[src/rtl/rs_logical.sv]
// Reservation station feeding the logical FU: compacting age-ordered queue with CDB wakeup.
// Optional macro RS_LOGICAL_WAKEUP_BYPASS_EN lets a same-cycle CDB match make an entry eligible.
module rs_logical #(
  parameter int unsigned DEPTH = 4,
  parameter int unsigned PRN_W = 7,
  parameter int unsigned ID_W  = 6,
  parameter int unsigned CDB_N = 2
) (
  input  logic                          clk,
  input  logic                          rst,
  input  logic                          flush,
  input  logic                          in_valid,
  output logic                          in_ready,
  input  logic [31:0]                   in_inst,
  input  logic [ID_W-1:0]               in_inst_id,
  input  logic [3*PRN_W-1:0]            in_src_prn,
  input  logic [2:0]                    in_src_rdy,
  input  logic [3*64-1:0]               in_src_data,
  input  logic [3*PRN_W-1:0]            in_out_prn,
  input  logic [2:0]                    in_out_prn_valid,
  input  logic [CDB_N-1:0]              cdb_valid,
  input  logic [CDB_N*PRN_W-1:0]        cdb_prn,
  input  logic [CDB_N*64-1:0]           cdb_data,
  input  logic                          fu_ready,
  output logic                          issue_valid,
  output logic [31:0]                   issue_inst,
  output logic [ID_W-1:0]               issue_inst_id,
  output logic [3*64-1:0]               issue_op,
  output logic [3*PRN_W-1:0]            issue_out_prn,
  output logic [2:0]                    issue_out_prn_valid,
  output logic [$clog2(DEPTH+1)-1:0]    count
);

  localparam int unsigned CNT_W = $clog2(DEPTH + 1);
  localparam int unsigned IDX_W = (DEPTH > 1) ? $clog2(DEPTH) : 1;

  logic [31:0]        inst_q  [DEPTH];
  logic [31:0]        inst_d  [DEPTH];
  logic [ID_W-1:0]    id_q    [DEPTH];
  logic [ID_W-1:0]    id_d    [DEPTH];
  logic [3*PRN_W-1:0] prn_q   [DEPTH];
  logic [3*PRN_W-1:0] prn_d   [DEPTH];
  logic [2:0]         rdy_q   [DEPTH];
  logic [2:0]         rdy_d   [DEPTH];
  logic [3*64-1:0]    data_q  [DEPTH];
  logic [3*64-1:0]    data_d  [DEPTH];
  logic [3*PRN_W-1:0] oprn_q  [DEPTH];
  logic [3*PRN_W-1:0] oprn_d  [DEPTH];
  logic [2:0]         oprnv_q [DEPTH];
  logic [2:0]         oprnv_d [DEPTH];

  logic [2:0]         wk_rdy  [DEPTH];
  logic [3*64-1:0]    wk_data [DEPTH];
  logic [2:0]         disp_rdy;
  logic [3*64-1:0]    disp_data;

  logic [CNT_W-1:0]   count_q, count_d, wr_idx;
  logic [DEPTH-1:0]   elig;
  logic [IDX_W-1:0]   sel;
  logic               found, do_issue, do_disp;

  logic               issue_valid_q, issue_valid_d;
  logic [31:0]        issue_inst_q, issue_inst_d;
  logic [ID_W-1:0]    issue_id_q, issue_id_d;
  logic [3*64-1:0]    issue_op_q, issue_op_d;
  logic [3*PRN_W-1:0] issue_oprn_q, issue_oprn_d;
  logic [2:0]         issue_oprnv_q, issue_oprnv_d;

  assign in_ready            = (count_q < CNT_W'(DEPTH));
  assign count               = count_q;
  assign issue_valid         = issue_valid_q;
  assign issue_inst          = issue_inst_q;
  assign issue_inst_id       = issue_id_q;
  assign issue_op            = issue_op_q;
  assign issue_out_prn       = issue_oprn_q;
  assign issue_out_prn_valid = issue_oprnv_q;

  // CDB capture for stored entries and the incoming dispatch; descending scan lets port 0 win
  always_comb begin
    disp_rdy  = in_src_rdy;
    disp_data = in_src_data;
    for (int i = 0; i < DEPTH; i++) begin
      wk_rdy[i]  = rdy_q[i];
      wk_data[i] = data_q[i];
    end
    for (int s = 0; s < 3; s++) begin
      for (int p = int'(CDB_N) - 1; p >= 0; p--) begin
        if (!in_src_rdy[s] && cdb_valid[p] &&
            cdb_prn[p*PRN_W +: PRN_W] == in_src_prn[s*PRN_W +: PRN_W]) begin
          disp_rdy[s]            = 1'b1;
          disp_data[s*64 +: 64]  = cdb_data[p*64 +: 64];
        end
        for (int i = 0; i < DEPTH; i++) begin
          if (!rdy_q[i][s] && cdb_valid[p] &&
              cdb_prn[p*PRN_W +: PRN_W] == prn_q[i][s*PRN_W +: PRN_W]) begin
            wk_rdy[i][s]             = 1'b1;
            wk_data[i][s*64 +: 64]   = cdb_data[p*64 +: 64];
          end
        end
      end
    end
  end

  // Oldest-first selection among entries whose operands are all present
  always_comb begin
    found = 1'b0;
    sel   = '0;
    for (int i = 0; i < DEPTH; i++) begin
`ifdef RS_LOGICAL_WAKEUP_BYPASS_EN
      elig[i] = (CNT_W'(i) < count_q) && (&wk_rdy[i]);
`else
      elig[i] = (CNT_W'(i) < count_q) && (&rdy_q[i]);
`endif
      if (elig[i] && !found) begin
        found = 1'b1;
        sel   = IDX_W'(i);
      end
    end
  end

  assign do_issue = fu_ready & found;
  assign do_disp  = in_valid & in_ready;
  assign wr_idx   = count_q - CNT_W'(do_issue);
  assign count_d  = count_q - CNT_W'(do_issue) + CNT_W'(do_disp);

  // Compaction above the issued slot, then dispatch write at the post-shift tail
  always_comb begin
    for (int j = 0; j < DEPTH - 1; j++) begin
      if (do_issue && IDX_W'(j) >= sel) begin
        inst_d[j] = inst_q[j+1];  id_d[j]   = id_q[j+1];    prn_d[j]   = prn_q[j+1];
        rdy_d[j]  = wk_rdy[j+1];  data_d[j] = wk_data[j+1]; oprn_d[j]  = oprn_q[j+1];
        oprnv_d[j] = oprnv_q[j+1];
      end else begin
        inst_d[j] = inst_q[j];    id_d[j]   = id_q[j];      prn_d[j]   = prn_q[j];
        rdy_d[j]  = wk_rdy[j];    data_d[j] = wk_data[j];   oprn_d[j]  = oprn_q[j];
        oprnv_d[j] = oprnv_q[j];
      end
    end
    inst_d[DEPTH-1]  = inst_q[DEPTH-1];
    id_d[DEPTH-1]    = id_q[DEPTH-1];
    prn_d[DEPTH-1]   = prn_q[DEPTH-1];
    rdy_d[DEPTH-1]   = wk_rdy[DEPTH-1];
    data_d[DEPTH-1]  = wk_data[DEPTH-1];
    oprn_d[DEPTH-1]  = oprn_q[DEPTH-1];
    oprnv_d[DEPTH-1] = oprnv_q[DEPTH-1];
    for (int j = 0; j < DEPTH; j++) begin
      if (do_disp && CNT_W'(j) == wr_idx) begin
        inst_d[j]  = in_inst;
        id_d[j]    = in_inst_id;
        prn_d[j]   = in_src_prn;
        rdy_d[j]   = disp_rdy;
        data_d[j]  = disp_data;
        oprn_d[j]  = in_out_prn;
        oprnv_d[j] = in_out_prn_valid;
      end
    end
  end

  always_comb begin
    issue_valid_d = do_issue;
    issue_inst_d  = issue_inst_q;
    issue_id_d    = issue_id_q;
    issue_op_d    = issue_op_q;
    issue_oprn_d  = issue_oprn_q;
    issue_oprnv_d = issue_oprnv_q;
    if (do_issue) begin
      issue_inst_d  = inst_q[sel];
      issue_id_d    = id_q[sel];
      issue_op_d    = wk_data[sel];
      issue_oprn_d  = oprn_q[sel];
      issue_oprnv_d = oprnv_q[sel];
    end
  end

  always_ff @(posedge clk) begin
    if (rst || flush) begin
      count_q       <= '0;
      issue_valid_q <= 1'b0;
      issue_inst_q  <= '0;
      issue_id_q    <= '0;
      issue_op_q    <= '0;
      issue_oprn_q  <= '0;
      issue_oprnv_q <= '0;
    end else begin
      count_q       <= count_d;
      issue_valid_q <= issue_valid_d;
      issue_inst_q  <= issue_inst_d;
      issue_id_q    <= issue_id_d;
      issue_op_q    <= issue_op_d;
      issue_oprn_q  <= issue_oprn_d;
      issue_oprnv_q <= issue_oprnv_d;
    end
  end

  // Entry payload needs no reset: occupancy is tracked solely by count_q
  always_ff @(posedge clk) begin
    inst_q  <= inst_d;
    id_q    <= id_d;
    prn_q   <= prn_d;
    rdy_q   <= rdy_d;
    data_q  <= data_d;
    oprn_q  <= oprn_d;
    oprnv_q <= oprnv_d;
  end

endmodule

[config.mk]
export PLATFORM = asap7
export DESIGN_NAME = rs_logical
export DESIGN_NICKNAME = d
export VERILOG_FILES = /design/src/rtl/rs_logical.sv
export SDC_FILE = /design/constraint.sdc
export NUM_CORES = 2
export LEC_CHECK = 0
export BUFFER_PORTS_ARGS = -buffer_cell BUFx2_ASAP7_75t_R
export CAP_MARGIN = 20
export CELL_PAD_IN_SITES_DETAIL_PLACEMENT = 0
export CELL_PAD_IN_SITES_GLOBAL_PLACEMENT = 1
export CORE_ASPECT_RATIO = 0.9
export CORE_MARGIN = 2.5
export CORE_UTILIZATION = 49
export CORNER = WC
export CTS_CLUSTER_SIZE = 40
export DETAILED_ROUTE_END_ITERATION = 8
export GPL_ROUTABILITY_DRIVEN = 0
export PLACE_DENSITY = 0.82
export SYNTH_ARGS = -nofsm -noshare
export SYNTH_HDL_FRONTEND = slang
export SYNTH_SLANG_ARGS = --single-unit
[constraint.sdc]
# times in ps, capacitances in fF
create_clock -name clk -period 765 [get_ports clk]
set_clock_uncertainty 5 [all_clocks]
set_input_delay 0 -clock clk [delete_from_list [all_inputs] [get_ports clk]]
set_output_delay 0 -clock clk [all_outputs]
set_load 0.5 [all_outputs]
==> metrics.md <==
| Metric | Value |
|---|---|
| Switching power | 0.002585 W |
| Clock Path Buffers | 3 |
| Post-synthesis simple-gate area fraction | 18.28% |
| Routed Antenna Nets | 0 |
| Grt M2 use | 39.10% |
| Reg2reg end | data_q[358] |
| M4 Usage GRT | 13.01% |
| Final TNS setup | 0 ps |
| Clock power frac | 20.6% |
| Clock tree from TritonCTS | built |
| Later-pin clock latency in the skew report | 152 ps |
| Sequential element share of the synthesized area | 26.53% |
| Ys Warns | 1 |
| Global route hottest layer | M2 |
| Post-Syn Area per Cell | 0.1179 um2 |
| P_leak | 21020 nW |
| Pin count of the biggest net entering global routing | 94 |
| Grt ovf | 0 |
| Vias | 148200 |
| Area of the core | 3058 um2 |
| Most used DFF post-synth | DFFHQNx1 |
| FILL cells | 15750 |
| Pwr Density | 5154 nW/um2 |
| Vias in the first global route | 125500 |
| Largest family of logic cells by synthesized area | compound AO/OA/AOI/OAI gates |
| WS Path Type | flip-flop to flip-flop |
| Number of diodes | 0 |
| R2r worst-path depth | 10 |
| Post-DP HPWL | 43200 um |
| Crit-path cells | OR3x1 > OAI22x1 > OA21x2 > XNOR2x2 > OR3x1 > BUFx6f > BUFx6f > OA211x2 > AO21x1 > BUFx2 |
| Worst Path Required | 896 ps |
| Crit-path slowest cell | DFFHQNx1 |
| Outcome | finished with violations |
| Sw Ratio | 30.48% |
| FF-to-FF Start | rdy_q[6] |
| Multi-input logic area | 942.4 um2 |
| DRC Markers | 0 |
| First-pass GRT wire length | 88070 um |
| Post-Layout Cell Count | 14320 |
| Combinational fraction of design power | 44.5% |
| IO Pins | 686 |
| Startpoint Class | flip-flop |
| Synth Cell Area | 1506 um2 |
| Final period util | 99.09% |
| Max IR drop VDD | 2.763 mV |
| RSZ-0062 raised after global routing | no |
| Die Y | 57.60 um |
| Tightest Hold Check Type | input pin to flip-flop |
| Critical path data arrival time | 889 ps |
| Fmax | 1319 MHz |
| Routed WL | 65750 um |
| Total GRT Usage | 20.21% |
| Compound-gate portion of the synthesized area | 41.75% |
| WL/cell | 4.590 um |
| Reg clk slew, reported paths | 23 ps |
| Initial Util | 49.26% |
| XOR/XNOR Fraction of Synth Area | 2.544% |
| Syn-to-layout area delta | 9.272% |
| # nets final | 14100 |
| GR Util M3 | 37.85% |
| Hold path startpoint | in_src_data[3] |
| Root buf cell | BUFx16f |
| Share of cells above drive strength 1 | 46.19% |
| Final setup fails | 0 |
| Port Buffers | 685 |
| Num CTS Buffers | 85 |
| CP Max Fanout | 49 |
| Cells after synthesis | 12780 |
| Clock sink count | 1370 |
| Cell Int Power | 0.005876 W |
| Post-CTS Hold Fix Bufs | 1226 |
| Vias/cell | 10.35 |
| Post-synth ARST share | 0% |
| Seq cells post-synth | 1370 |
| Fraction of power consumed by sequential logic | 34.9% |
| Final Hold Viols | 0 |
| Period minus WS final | 758.1 ps |
| Failing checks | slew limit |
| Initial DRC Count | 4328 |
| Post-synth cell types | 45 |
| Row cnt | 194 |
| Dpl cells | 12940 |
| Final Max Tran Viols | 15 |
| Reg area | 399.5 um2 |
| Rel. slew slack | -2.364% |
| Worst hold stages | 6 |
| Worst Setup End Kind | flip-flop |
| Hold Path End | data_q[579] |
| Die area | 3654 um2 |
| CTS H-tree depth | 3 |
| Max stage delay on crit path | 111 ps |
| R2r setup slk | 7 ps |
| Drt first pass iters | 5 |
| Adder-Cell Fraction of Synth Area | 0% |
| Post-CTS Setup Inserts | 0 |
| Post-cts gate resize count | 0 |
| Post-synth net total | 13200 |
| Die W | 63.44 um |
| Max Cap Viol | 0 |
| Worst Tran Pin Value | 327.6 ps |
==> Yosys cell counts (all sizes together), types with 3 or more instances <==
master / count / area, um2
BUF: 1696 / 127.4
AO22: 66 / 8.661
AND3: 783 / 68.50
AND5: 22 / 3.266
DFFHQN: 1370 / 399.5
OA31: 54 / 11.81
AND4: 33 / 3.397
NAND2: 285 / 24.99
AO32: 95 / 11.08
AND2: 378 / 33.07
AOI211: 38 / 6.648
XOR2: 126 / 20.21
AO31: 308 / 71.85
AO222: 5 / 0.8748
OA211: 1420 / 165.6
AOI21: 81 / 9.448
OR4: 31 / 3.164
OA221: 31 / 7.232
OA222: 3 / 0.5249
OR3: 899 / 78.64
OA21: 625 / 63.79
NOR3: 13 / 2.085
OR5: 20 / 2.333
INV: 841 / 36.79
OAI21: 514 / 59.95
AO21: 2108 / 184.4
AOI22: 5 / 0.7290
AO221: 95 / 13.85
NOR2: 77 / 6.736
OR2: 558 / 48.81
AOI221: 3 / 0.6124
AO211: 3 / 0.6998
OA22: 63 / 9.185
OAI22: 12 / 1.750
XNOR2: 112 / 18.11
==> power by group through the flow <==
stage / combinational, W / sequential [W] / clock, W
after floorplan: 0.00317 / 0.00296 / 0
after global placement: 0.00349 / 0.00301 / 0
after detailed placement: 0.00354 / 0.00301 / 0
after CTS: 0.00369 / 0.00296 / 0.00173
after global routing: 0.00387 / 0.00298 / 0.00178
final: 0.00377 / 0.00296 / 0.00175
==> final cells by class <==
| type | instances | share of cell area (%) |
|---|---|---|
| flip-flops and latches | 1370 | 24.27 |
| clock buffers | 126 | 2.740 |
| repair buffers | 2507 | 12.19 |
| multi-input cells | 8868 | 57.26 |
| clock inverters | 28 | 0.2605 |
| well taps | 584 | 1.035 |
| inverters | 841 | 2.235 |
==> cell families (layout without fill, tap and decap cells) <==
kind of cell,Yosys count,count (layout)
compound gates,5529,5529
xor+xnor,238,238
buf+inv,2537,3502
flops,1370,1370
simple gates,3101,3101
==> sequential cells by signal, indices dropped and copies added, names as in the netlist <==
register and count:
data_q 768, issue_op 192, inst_q 128, oprn_q 84
prn_q 84, issue_inst 32, id_q 24, issue_out_prn 21
oprnv_q 12, rdy_q 12, issue_inst_id 6, count 3
issue_out_prn_valid 3, issue_valid 1
==> worst max path at each step <==
stage,from,to
after floorplan,prn_q[73],issue_op[116]
after global placement,cdb_prn[12],issue_op[24]
after detailed placement,cdb_prn[12],issue_op[24]
after CTS,rdy_q[6],inst_q[119]
after global routing,rdy_q[6],data_q[355]
final,rdy_q[6],data_q[358]
==> worst max-delay path: cells and delay by family, from the launching register on <==
kind / cells / cell delay [ps]
simple gates: 2 / 132
compound gates: 4 / 265
buf+inv: 3 / 124
xor+xnor: 1 / 66
flops: 1 / 111
==> stage by stage <==
| stage | hold slack [ps] | cell area (um2) | total power, W | util [%] | worst slack, ps |
|---|---|---|---|---|---|
| 6_report | 16.12 | 1646 | 0.008482 | 53.82 | 6.947 |
| 5_1_grt | 13.02 | 1646 | 0.008625 | 53.82 | 13.39 |
| 4_1_cts | 0.02366 | 1645 | 0.008372 | 53.80 | 51.87 |
| 3_5_place_dp | 40.36 | 1506 | 0.006556 | 49.26 | 73.37 |
| 3_3_place_gp | 40.04 | 1506 | 0.006496 | 49.26 | 77.36 |
| 2_1_floorplan | 7.729 | 1506 | 0.006135 | - | 154.5 |
==> placed cells by master (no fill, tap or decap), types with 284 or more instances in the layout <==
master and count:
OR3x1 899, OAI21x1 514, OR2x2 558, OA21x2 625
INVx1 841, AO21x1 2107, OA211x2 1420, DFFHQNx1 1370
AND3x1 783, AO31x2 308, NAND2x1 284, BUFx2 2161
AND2x2 378
==> routing by layer <==
layer,vias to the layer above,routed length (um)
M1,47560,-
M2,77740,17290
M3,19040,28450
M4,3501,14180
M5,351,5100
M6,37,568
M7,-,153
Note: power is estimated with default switching activity, not from simulation.
